$ cat config.mk
export PLATFORM = ihp-sg13g2
export DESIGN_NAME = fetch_flat
export DESIGN_NICKNAME = d
export VERILOG_FILES = /design/src/rtl/fetch_pkg.sv /design/src/rtl/fetch_if.sv /design/src/rtl/fetch_gen_fifo.sv /design/src/rtl/fetch.sv /design/src/flat_wrapper.sv
export SDC_FILE = /design/constraint.sdc
export NUM_CORES = 1
export LEC_CHECK = 0
export BUFFER_PORTS_ARGS = -buffer_cell sg13g2_buf_2
export CORE_ASPECT_RATIO = 0.5
export CORE_MARGIN = 22
export CORE_UTILIZATION = 54
export CTS_CLUSTER_SIZE = 5
export DETAILED_ROUTE_END_ITERATION = 12
export GPL_TIMING_DRIVEN = 0
export PLACE_DENSITY = 0.85
export SYNTH_ARGS = -nofsm -noshare
export SYNTH_HDL_FRONTEND = slang
export SYNTH_SLANG_ARGS = --single-unit
$ cat constraint.sdc
create_clock -name clk -period 1.4 [get_ports clk]
set_input_delay 0.28 -clock clk [delete_from_list [all_inputs] [get_ports clk]]
set_output_delay 0.28 -clock clk [all_outputs]
set_load 0.03 [all_outputs]
$ cat src/rtl/fetch_pkg.sv
// fetch_pkg: shared types and defaults for the fetch front end.
// Instruction/redirect bundles are consumed by fetch and decode alike.
package fetch_pkg;

  localparam logic [63:0] FE_RESET_PC        = 64'h0;
  localparam int          FE_BUF_DEPTH       = 4;
  localparam int          FE_MAX_OUTSTANDING = 4;

  typedef struct packed {
    logic [31:0] instr;
    logic [63:0] pc;
`ifdef SIMULATION
    logic [63:0] SIMID;
`endif
  } t_instr_pkt;

  typedef struct packed {
    logic        valid;
    logic [63:0] pc;
  } t_nuke_pkt;

endpackage

$ cat src/rtl/fetch_if.sv
// fetch_if: imem request/response port plus the fe1 hand-off to decode.
// master = fetch unit, slave = memory/decode side.
interface fetch_if;
  import fetch_pkg::*;

  logic        imem_req_valid;
  logic        imem_req_ready;
  logic [63:0] imem_req_addr;
  logic        imem_rsp_valid;
  logic [31:0] imem_rsp_data;
  logic        decode_ready_de0;
  logic        valid_fe1;
  t_instr_pkt  instr_fe1;

  modport master (
    output imem_req_valid,
    output imem_req_addr,
    output valid_fe1,
    output instr_fe1,
    input  imem_req_ready,
    input  imem_rsp_valid,
    input  imem_rsp_data,
    input  decode_ready_de0
  );

  modport slave (
    input  imem_req_valid,
    input  imem_req_addr,
    input  valid_fe1,
    input  instr_fe1,
    output imem_req_ready,
    output imem_rsp_valid,
    output imem_rsp_data,
    output decode_ready_de0
  );

endinterface

$ cat src/rtl/fetch_gen_fifo.sv
// fetch_gen_fifo: single-push/single-pop circular FIFO with sync clear.
// Push and pop together on a full FIFO is allowed.
module fetch_gen_fifo #(
  parameter type T     = logic,
  parameter int  DEPTH = 4,
  localparam int AW    = $clog2(DEPTH),
  localparam int CW    = AW + 1
) (
  input  logic          clk,
  input  logic          rst_n,
  input  logic          clr_i,
  input  logic          push_i,
  input  T              data_i,
  input  logic          pop_i,
  output T              data_o,
  output logic [CW-1:0] count_o,
  output logic          full_o,
  output logic          empty_o
);

  T              mem_q [DEPTH];
  logic [AW-1:0] wr_q;
  logic [AW-1:0] rd_q;
  logic [CW-1:0] cnt_q;

  always_ff @(posedge clk or negedge rst_n) begin
    if (!rst_n) begin
      wr_q  <= '0;
      rd_q  <= '0;
      cnt_q <= '0;
      for (int i = 0; i < DEPTH; i++) begin
        mem_q[i] <= '0;
      end
    end else if (clr_i) begin
      wr_q  <= '0;
      rd_q  <= '0;
      cnt_q <= '0;
    end else begin
      if (push_i) begin
        mem_q[wr_q] <= data_i;
        wr_q        <= wr_q + AW'(1);
      end
      if (pop_i) begin
        rd_q <= rd_q + AW'(1);
      end
      cnt_q <= cnt_q + CW'(push_i) - CW'(pop_i);
    end
  end

  assign data_o  = mem_q[rd_q];
  assign count_o = cnt_q;
  assign full_o  = (cnt_q == CW'(DEPTH));
  assign empty_o = (cnt_q == '0);

endmodule

$ cat src/rtl/fetch.sv
// fetch: sequential-PC instruction fetch with credit-based buffering
// and redirect (nuke) handling in front of decode.
module fetch
  import fetch_pkg::*;
#(
  parameter logic [63:0] RESET_PC        = FE_RESET_PC,
  parameter int          DEPTH           = FE_BUF_DEPTH,
  parameter int          MAX_OUTSTANDING = FE_MAX_OUTSTANDING
) (
  input  logic      clk,
  input  logic      reset_n,
  input  t_nuke_pkt nuke_rb1,
  fetch_if.master   fe_if
);

  localparam int CW = $clog2(MAX_OUTSTANDING) + 1;
  localparam int BW = $clog2(DEPTH) + 1;

  logic          run_q;
  logic [63:0]   pc_q, pc_d;
  logic [CW-1:0] out_q, out_d;
  logic [CW-1:0] drop_q, drop_d;

  logic          nuke, acc, rsp;
  logic          push, pop, credit;
  logic [BW-1:0] occ;
  logic          buf_full, buf_empty;
  logic [63:0]   rsp_pc;
  logic [CW-1:0] pcq_cnt;
  logic          pcq_full, pcq_empty;
  t_instr_pkt    push_pkt, head;

  assign nuke = nuke_rb1.valid;
  assign rsp  = fe_if.imem_rsp_valid;
  assign acc  = fe_if.imem_req_valid
              & fe_if.imem_req_ready;
  assign pop  = fe_if.valid_fe1
              & fe_if.decode_ready_de0;

  // Every in-flight request owns a buffer slot, so responses never stall.
  assign credit =
    (int'(occ) + int'(out_q) < DEPTH) &&
    (int'(out_q) < MAX_OUTSTANDING);

  assign fe_if.imem_req_valid = run_q & ~nuke & credit;
  assign fe_if.imem_req_addr  = pc_q;
  assign fe_if.valid_fe1      = ~buf_empty & ~nuke;
  assign fe_if.instr_fe1      = head;

  assign push = rsp & (drop_q == '0) & ~nuke;

  always_comb begin
    out_d  = out_q + CW'(acc) - CW'(rsp);
    pc_d   = pc_q;
    drop_d = drop_q;
    if (acc) begin
      pc_d = pc_q + 64'd4;
    end
    if (rsp && drop_q != '0) begin
      drop_d = drop_q - CW'(1);
    end
    // Reload, not accumulate: all still-pending requests are now stale.
    if (nuke) begin
      pc_d   = nuke_rb1.pc;
      drop_d = out_d;
    end
  end

  always_ff @(posedge clk or negedge reset_n) begin
    if (!reset_n) begin
      run_q  <= 1'b0;
      pc_q   <= RESET_PC;
      out_q  <= '0;
      drop_q <= '0;
    end else begin
      run_q  <= 1'b1;
      pc_q   <= pc_d;
      out_q  <= out_d;
      drop_q <= drop_d;
    end
  end

`ifdef SIMULATION
  logic [63:0] simid_q;

  always_ff @(posedge clk or negedge reset_n) begin
    if (!reset_n) begin
      simid_q <= '0;
    end else if (push) begin
      simid_q <= simid_q + 64'd1;
    end
  end
`endif

  always_comb begin
    push_pkt       = '0;
    push_pkt.instr = fe_if.imem_rsp_data;
    push_pkt.pc    = rsp_pc;
`ifdef SIMULATION
    push_pkt.SIMID = simid_q;
`endif
  end

  fetch_gen_fifo #(
    .T     (logic [63:0]),
    .DEPTH (MAX_OUTSTANDING)
  ) u_pcq (
    .clk     (clk),
    .rst_n   (reset_n),
    .clr_i   (1'b0),
    .push_i  (acc),
    .data_i  (pc_q),
    .pop_i   (rsp),
    .data_o  (rsp_pc),
    .count_o (pcq_cnt),
    .full_o  (pcq_full),
    .empty_o (pcq_empty)
  );

  fetch_gen_fifo #(
    .T     (t_instr_pkt),
    .DEPTH (DEPTH)
  ) u_buf (
    .clk     (clk),
    .rst_n   (reset_n),
    .clr_i   (nuke),
    .push_i  (push),
    .data_i  (push_pkt),
    .pop_i   (pop),
    .data_o  (head),
    .count_o (occ),
    .full_o  (buf_full),
    .empty_o (buf_empty)
  );

`ifndef SYNTHESIS
  a_nuke_align: assert property (
    @(posedge clk) disable iff (!reset_n)
    nuke |-> nuke_rb1.pc[1:0] == 2'b00);

  a_rsp_owed: assert property (
    @(posedge clk) disable iff (!reset_n)
    rsp |-> (out_q != '0) && !pcq_empty);

  a_buf_push: assert property (
    @(posedge clk) disable iff (!reset_n)
    (push && buf_full) |-> pop);

  a_pcq_sync: assert property (
    @(posedge clk) disable iff (!reset_n)
    (out_q == pcq_cnt) && !(acc && pcq_full));
`endif

endmodule
$ cat src/flat_wrapper.sv
// flat-port wrapper written by rule: the top's interface ports become plain ports
module fetch_flat import fetch_pkg::*;
#(
  parameter logic [63:0] RESET_PC        = FE_RESET_PC,
  parameter int          DEPTH           = FE_BUF_DEPTH,
  parameter int          MAX_OUTSTANDING = FE_MAX_OUTSTANDING
)
  (clk, reset_n, nuke_rb1, fe_if_imem_req_valid, fe_if_imem_req_addr, fe_if_valid_fe1, fe_if_instr_fe1, fe_if_imem_req_ready, fe_if_imem_rsp_valid, fe_if_imem_rsp_data, fe_if_decode_ready_de0);
  fetch_if fe_if_i ();
  input  logic clk;
  input  logic reset_n;
  input  t_nuke_pkt nuke_rb1;
  output wire logic [$bits(fe_if_i.imem_req_valid)-1:0] fe_if_imem_req_valid;
  output wire logic [$bits(fe_if_i.imem_req_addr)-1:0] fe_if_imem_req_addr;
  output wire logic [$bits(fe_if_i.valid_fe1)-1:0] fe_if_valid_fe1;
  output wire logic [$bits(fe_if_i.instr_fe1)-1:0] fe_if_instr_fe1;
  input wire logic [$bits(fe_if_i.imem_req_ready)-1:0] fe_if_imem_req_ready;
  input wire logic [$bits(fe_if_i.imem_rsp_valid)-1:0] fe_if_imem_rsp_valid;
  input wire logic [$bits(fe_if_i.imem_rsp_data)-1:0] fe_if_imem_rsp_data;
  input wire logic [$bits(fe_if_i.decode_ready_de0)-1:0] fe_if_decode_ready_de0;
  assign fe_if_imem_req_valid = fe_if_i.imem_req_valid;
  assign fe_if_imem_req_addr = fe_if_i.imem_req_addr;
  assign fe_if_valid_fe1 = fe_if_i.valid_fe1;
  assign fe_if_instr_fe1 = fe_if_i.instr_fe1;
  assign fe_if_i.imem_req_ready = fe_if_imem_req_ready;
  assign fe_if_i.imem_rsp_valid = fe_if_imem_rsp_valid;
  assign fe_if_i.imem_rsp_data = fe_if_imem_rsp_data;
  assign fe_if_i.decode_ready_de0 = fe_if_decode_ready_de0;
  fetch #(.RESET_PC(RESET_PC), .DEPTH(DEPTH), .MAX_OUTSTANDING(MAX_OUTSTANDING)) u_core (.clk(clk), .reset_n(reset_n), .nuke_rb1(nuke_rb1), .fe_if(fe_if_i));
endmodule
==> results.json, run 1 <==
{
  "path_class": "register to register",
  "synthFlopType": "dfrbpq_1",
  "clock_power_share_pct": 34.8,
  "power.total_w": 0.0907,
  "fmax_mhz": 500,
  "violations": "max-fanout violations, negative setup slack",
  "worstPathMaxFanout": 6,
  "grt_setup_unrepaired": "yes",
  "antenna_found_initial": 0,
  "switching_share_pct": 24.4,
  "seq_area_frac_synth_pct": 58.1,
  "root_buffer": "buf_16",
  "clk_latency_ns": 0.40,
  "critPathRequiredTime_ns": 1.68,
  "tap_cells": 0,
  "fp.dieArea_um2": 146000,
  "drive_gt1_share_pct": 29.5,
  "post-dp-hpwl_um": 100000,
  "grt_overflow": 0,
  "post-route-period-util_pct": 143,
  "dieWidth_um": 519,
  "grt_pass1_vias": 26799,
  "totalWireLength_um": 211000,
  "power.switching_w": 0.0222,
  "fin_ws_ns": -0.599,
  "setup_viol": 867,
  "vias": 29668,
  "antenna_left": 0,
  "post_drt_wl_per_cell_um": 63.4,
  "seqPwrFrac_pct": 43.2,
  "postSynthRegisterBits": 722,
  "grt_max_degree": 17,
  "cts_tree": "built",
  "syn_area_um2": 60800,
  "fin_nets": 3376,
  "ios": 264,
  "placementRows": 62,
  "drt_iter0_drc": 3644,
  "portBuffers": 260,
  "status": "complete, but fails checks",
  "synth_top_area_cell": "dfrbpq_1",
  "synth_top_area_share_pct": 58.1,
  "numClockSinks": 722,
  "syn_area_per_cell_um2": 26.6,
  "fin_skew_ns": 0.0150,
  "synth.area.top_cells": "dfrbpq_1, mux2_1, mux4_1",
  "combPwrFrac_pct": 22.0,
  "clockBufferDepth": 4,
  "drv_fanout": 1,
  "drv_slew": 0,
  "vdd_ir_drop_max_mv": 17.0,
  "tns_ns": -186.32,
  "fin_crit_ns": 2.00,
  "path_cells": "buf_16 > nand4_1 > buf_2 > nor4_2 > buf_4 > buf_8 > buf_2 > nand4_1 > buf_1 > nor3_2 > mux2_1",
  "drc": 0,
  "p_leak_nw": 2840,
  "relSlewSlack_pct": 85.5,
  "n_antenna_cell": 0,
  "synth_cell_type_count": 35,
  "numCtsBuffers": 194,
  "hp-class": "primary input to register",
  "critPathArrivalTime_ns": 2.28,
  "die-height_um": 281,
  "critPathMaxStageDelay_ns": 0.22,
  "max_cap_violations": 0,
  "p_int_w": 0.0685,
  "dr.pass1.iters": 5,
  "syn_to_final_growth_pct": 40.2,
  "path_delay_family": "buffers and inverters",
  "start_kind": "register",
  "start_util_pct": 54.7,
  "syn_inst": 2284,
  "synth_common_cells": "dfrbpq_1, mux2_1, mux4_1",
  "ys.warnings.count": 1,
  "cts_max_level": 5,
  "tightest_slew_ns": 0.362,
  "place.gp.congestion": 0.490,
  "vias_per_cell": 8.93,
  "grt_pass1_wl_um": 251000,
  "power.density_nw_per_um2": 1060,
  "grt.total_usage_pct": 15.2,
  "synth_most_common_cell": "dfrbpq_1",
  "cp_slowest_cell": "dfrbpq_2",
  "clk_pin_slew_ns": 0.02,
  "coreArea_um2": 111000,
  "syn_nets": 2386,
  "finalHoldViolCount": 0,
  "path_buf_inv": 6,
  "end_kind": "register"
}
[logic make-up (layout without fill, tap and decap cells)]
family          Yosys count  count (layout)  synth area share [%]
buf+inv                 288            1326                  4.66
simple gates            330             330                  5.27
flops                   722             722                  58.1
compound gates          103             103                  1.75
xor+xnor                 21              21                 0.501
mux                     819             819                  29.7
other cells               1               1                0.0119
[metal layers]
metal / track usage (%) / vias up / wire [um]
Metal1: - / 11221 / -
Metal4: 4.17 / 372 / 35800
Metal3: 20.2 / 3331 / 77000
Metal2: 38.5 / 14744 / 95000
Metal5: 0.101 / - / 2780
[worst reg2reg max path, stage by stage (launching register included)]
cell and delay [ns]:
dfrbpq_2 0.22, buf_16 0.09, nand4_1 0.21, buf_2 0.15, nor4_2 0.17, buf_4 0.19, buf_8 0.09, buf_2 0.08
nand4_1 0.21, buf_1 0.15, nor3_2 0.13, mux2_1 0.20
[final cells by class]
class	count	area [um^2]
Buffer	220	4930
Sequential cell	722	35500
Timing Repair Buffer	821	12000
Fill cell	2739	25800
Clock buffer	244	9750
Inverter	41	223
Multi-Input combinational cell	1273	23000
Tie cell	1	7.26
[registers in the layout, summed over array words and instances, names as in the netlist]
| signal | flops |
|---|---|
| u_core.u_buf.mem_q | 384 |
| u_core.u_pcq.mem_q | 256 |
| u_core.fe_if.imem_req_addr | 64 |
| u_core.drop_q | 3 |
| u_core.out_q | 3 |
| u_core.u_buf.count_o | 3 |
| u_core.u_buf.rd_q | 2 |
| u_core.u_buf.wr_q | 2 |
| u_core.u_pcq.rd_q | 2 |
| u_core.u_pcq.wr_q | 2 |
| u_core.run_q | 1 |
[cells in the final DEF, fill, tap and decap left out, drive strengths merged, types with 30 or more instances in the layout]
cell / count
buf: 1282
dfrbpq: 722
mux2: 659
mux4: 160
nand3: 66
nand2: 53
inv: 41
o21ai: 40
nor2: 37
nand4: 33
a22oi: 31
nor4: 30
[repair_timing]
action / in CTS / in global routing
setup buffers: 73 / 201
hold buffers: 2 / 0
endpoints found under the setup margin: 882 / 881
hold endpoints to repair: 2 / 0
resized for setup: 554 / 385
pin swaps: 31 / 78
[path summary, 6_finish.rpt]
| check | from | to | slack [ns] | cells after the start |
|---|---|---|---|---|
| setup / recovery | u_core.fe_if.imem_req_addr[8]$_DFFE_PN0P_ | u_core.fe_if.imem_req_addr[45]$_DFFE_PN0P_ | -0.60 | 11 |
| min in group asynchronous | reset_n | u_core.u_buf.mem_q[49]$_DFFE_PN0P_ | 0.70 | 4 |
| hold / removal | nuke_rb1[21] | u_core.fe_if.imem_req_addr[21]$_DFFE_PN0P_ | 0.08 | 2 |
| setup reg to reg | u_core.fe_if.imem_req_addr[8]$_DFFE_PN0P_ | u_core.fe_if.imem_req_addr[45]$_DFFE_PN0P_ | -0.60 | 11 |
| hold reg to reg | u_core.u_buf.mem_q[75]$_DFFE_PN0P_ | u_core.u_buf.mem_q[75]$_DFFE_PN0P_ | 0.31 | 1 |
| max in group asynchronous | reset_n | u_core.u_pcq.mem_q[30]$_DFFE_PN0P_ | -0.17 | 7 |
[metrics by stage]
step	util [%]	worst slack, ns	hold WS [ns]	cells	instance area, um^2
finish	76.8	-0.599	0.0790	3322	85300
global route	76.8	-0.597	0.00316	3322	85300
CTS	72.2	-0.286	0.00706	3151	80200
detailed placement	59.3	-1.15	0.309	2840	65900
global placement	57.4	-7.73	0.307	2544	63800
floorplan	-	-0.0423	0.292	2284	61400
[power groups by stage]
stage / registers, W / clock network, W / logic (W)
after floorplan: 0.0376 / 0 / 0.0110
after global placement: 0.0388 / 0 / 0.0146
after detailed placement: 0.0382 / 0 / 0.0153
after CTS: 0.0383 / 0.0303 / 0.0174
after global routing: 0.0393 / 0.0320 / 0.0204
final: 0.0392 / 0.0316 / 0.0200
No activity file was read; power rests on OpenSTA's default activity.
==> run 2: changes to the inputs <==
==> constraint.sdc (replaced) <==
create_clock -name clk -period 1.4 [get_ports clk]
set_input_delay 0.42 -clock clk [delete_from_list [all_inputs] [get_ports clk]]
set_output_delay 0.42 -clock clk [all_outputs]
set_load 0.03 [all_outputs]
==> run 2 against run 1 <==
Compared with the run above:
- the run still ends with max-fanout violations, negative setup slack unresolved
- register-to-register slack gained 0.12 ns
- sequential share of layout area shrank 0.23 points
- die area is the same
- final area grew 0.56%
- fmax grew 6.3%
- worst hold slack gained 0.12 ns
- via count shrank 1.9%
- largest cell class unchanged
- largest power group unchanged
==> results.json, run 2 (synthesis gave the netlist of run 1 again) <==
{
  "tightest_slew_ns": 0.449,
  "cts_tree": "built",
  "top_register": "u_core.u_buf.mem_q",
  "fin_skew_ns": 0.0274,
  "switching_share_pct": 24.2,
  "cts_max_level": 5,
  "vias_per_cell": 8.71,
  "tns_ns": -202.70,
  "hold_buffers": 0,
  "antenna_found_initial": 0,
  "worstPathMaxFanout": 8,
  "power.density_nw_per_um2": 1060,
  "n_antenna_cell": 0,
  "violations": "max-fanout violations, negative setup slack",
  "root_buffer": "buf_16",
  "dieWidth_um": 519,
  "numCtsBuffers": 194,
  "wl_metal4_um": 32100,
  "fin_ws_ns": -0.480,
  "place.gp.congestion": 0.494,
  "power.switching_w": 0.0219,
  "start_kind": "register",
  "clk_pin_slew_ns": 0.03,
  "drc": 0,
  "combPwrFrac_pct": 22.2,
  "final_cell_mix": "dfrbpq_1, mux2_1, buf_1",
  "placementRows": 62,
  "p_int_w": 0.0686,
  "dr.pass1.iters": 6,
  "drv_slew": 0,
  "post-route-period-util_pct": 134,
  "hp-class": "primary input to register",
  "post_drt_wl_per_cell_um": 61.4,
  "grt_pass1_wl_um": 239000,
  "largest_reg_flops": 384,
  "grt_pass1_vias": 26006,
  "max_cap_violations": 0,
  "clk_latency_ns": 0.42,
  "clockBufferDepth": 4,
  "critPathArrivalTime_ns": 2.15,
  "fin_nets": 3398,
  "die-height_um": 281,
  "syn_to_final_growth_pct": 41.0,
  "grt_setup_unrepaired": "yes",
  "relSlewSlack_pct": 82.1,
  "antenna_left": 0,
  "grt_max_degree": 17,
  "tap_cells": 0,
  "start_util_pct": 54.7,
  "drt_iter0_drc": 3678,
  "layout_commonest_cell": "dfrbpq_1",
  "vdd_ir_drop_max_mv": 28.6,
  "finalHoldViolCount": 0,
  "ios": 264,
  "setup_viol": 845,
  "grt_overflow": 0,
  "fin_crit_ns": 1.88,
  "holdWs_ns": 0.203,
  "clock_power_share_pct": 34.7,
  "drive_gt1_share_pct": 29.3,
  "path_class": "register to register",
  "power.total_w": 0.0905,
  "utilization_pct": 77.2,
  "coreArea_um2": 111000,
  "status": "complete, but fails checks",
  "critPathRequiredTime_ns": 1.67,
  "fmax_mhz": 532,
  "wl_metal2_um": 93800,
  "p_leak_nw": 2810,
  "numClockSinks": 722,
  "seqPwrFrac_pct": 43.1,
  "grt.total_usage_pct": 14.4,
  "fp.dieArea_um2": 146000,
  "metal3WireLength_um": 77500,
  "drv_fanout": 1,
  "post-dp-hpwl_um": 103000,
  "totalWireLength_um": 205000,
  "portBuffers": 260,
  "end_kind": "register",
  "vias": 29111
}
==> run 2: final timing paths <==
kind	cells past startpoint	slack [ns]	end	start
worst min-delay path	3	0.20	u_core.fe_if.imem_req_addr[6]$_DFFE_PN0P_	nuke_rb1[6]
worst max-delay path	9	-0.48	u_core.fe_if.imem_req_addr[62]$_DFFE_PN0P_	u_core.fe_if.imem_req_addr[35]$_DFFE_PN0P_
worst max register to register	9	-0.48	u_core.fe_if.imem_req_addr[62]$_DFFE_PN0P_	u_core.fe_if.imem_req_addr[35]$_DFFE_PN0P_
worst min register to register	1	0.31	u_core.u_buf.mem_q[381]$_DFFE_PN0P_	u_core.u_buf.mem_q[381]$_DFFE_PN0P_
max in group asynchronous	5	-0.16	u_core.u_pcq.mem_q[250]$_DFFE_PN0P_	reset_n
min in group asynchronous	2	0.54	u_core.u_buf.mem_q[94]$_DFFE_PN0P_	reset_n
==> run 2: routing by layer <==
layer / global-route usage (%) / part of all wire [%] / vias up
Metal5: 0.0298 / 0.82 / -
Metal3: 20.1 / 38 / 3064
Metal2: 35.9 / 46 / 14510
Metal1: - / - / 11257
Metal4: 3.51 / 16 / 280
==> run 2: what timing repair did <==
action	in CTS	in global routing
resized for setup	368	457
pin swaps	21	110
endpoints found under the setup margin	1101	1240
setup buffers	66	242
==> run 2: critical path: stages, from the launching register on <==
cell	delay, ns
dfrbpq_1	0.23
buf_1	0.28
nand3_1	0.21
buf_1	0.13
or3_1	0.13
buf_2	0.14
or4_1	0.24
buf_8	0.11
o21ai_1	0.14
nand3_1	0.13
==> run 2: final cells by class <==
class | instances | area (um^2)
Timing Repair Buffer | 849 | 12500
Inverter | 41 | 223
Sequential cell | 722 | 35500
Buffer | 214 | 4930
Tie cell | 1 | 7.26
Multi-Input combinational cell | 1273 | 23000
Fill cell | 2748 | 25300
Clock buffer | 241 | 9730
==> run 2: power by group through the flow <==
| stage | sequential [W] | clock, W | combinational (W) |
|---|---|---|---|
| finish | 0.0390 | 0.0314 | 0.0201 |
| global route | 0.0392 | 0.0320 | 0.0206 |
| CTS | 0.0382 | 0.0303 | 0.0172 |
| detailed placement | 0.0381 | 0 | 0.0157 |
| global placement | 0.0388 | 0 | 0.0150 |
| floorplan | 0.0376 | 0 | 0.0112 |
==> run 2: per-stage QoR <==
stage	cells	worst slack (ns)	area [um^2]
floorplan	2284	-0.0947	62700
global placement	2544	-8.08	65100
detailed placement	2835	-1.37	67200
CTS	3130	-0.473	79900
global route	3341	-0.510	85800
finish	3341	-0.480	85800
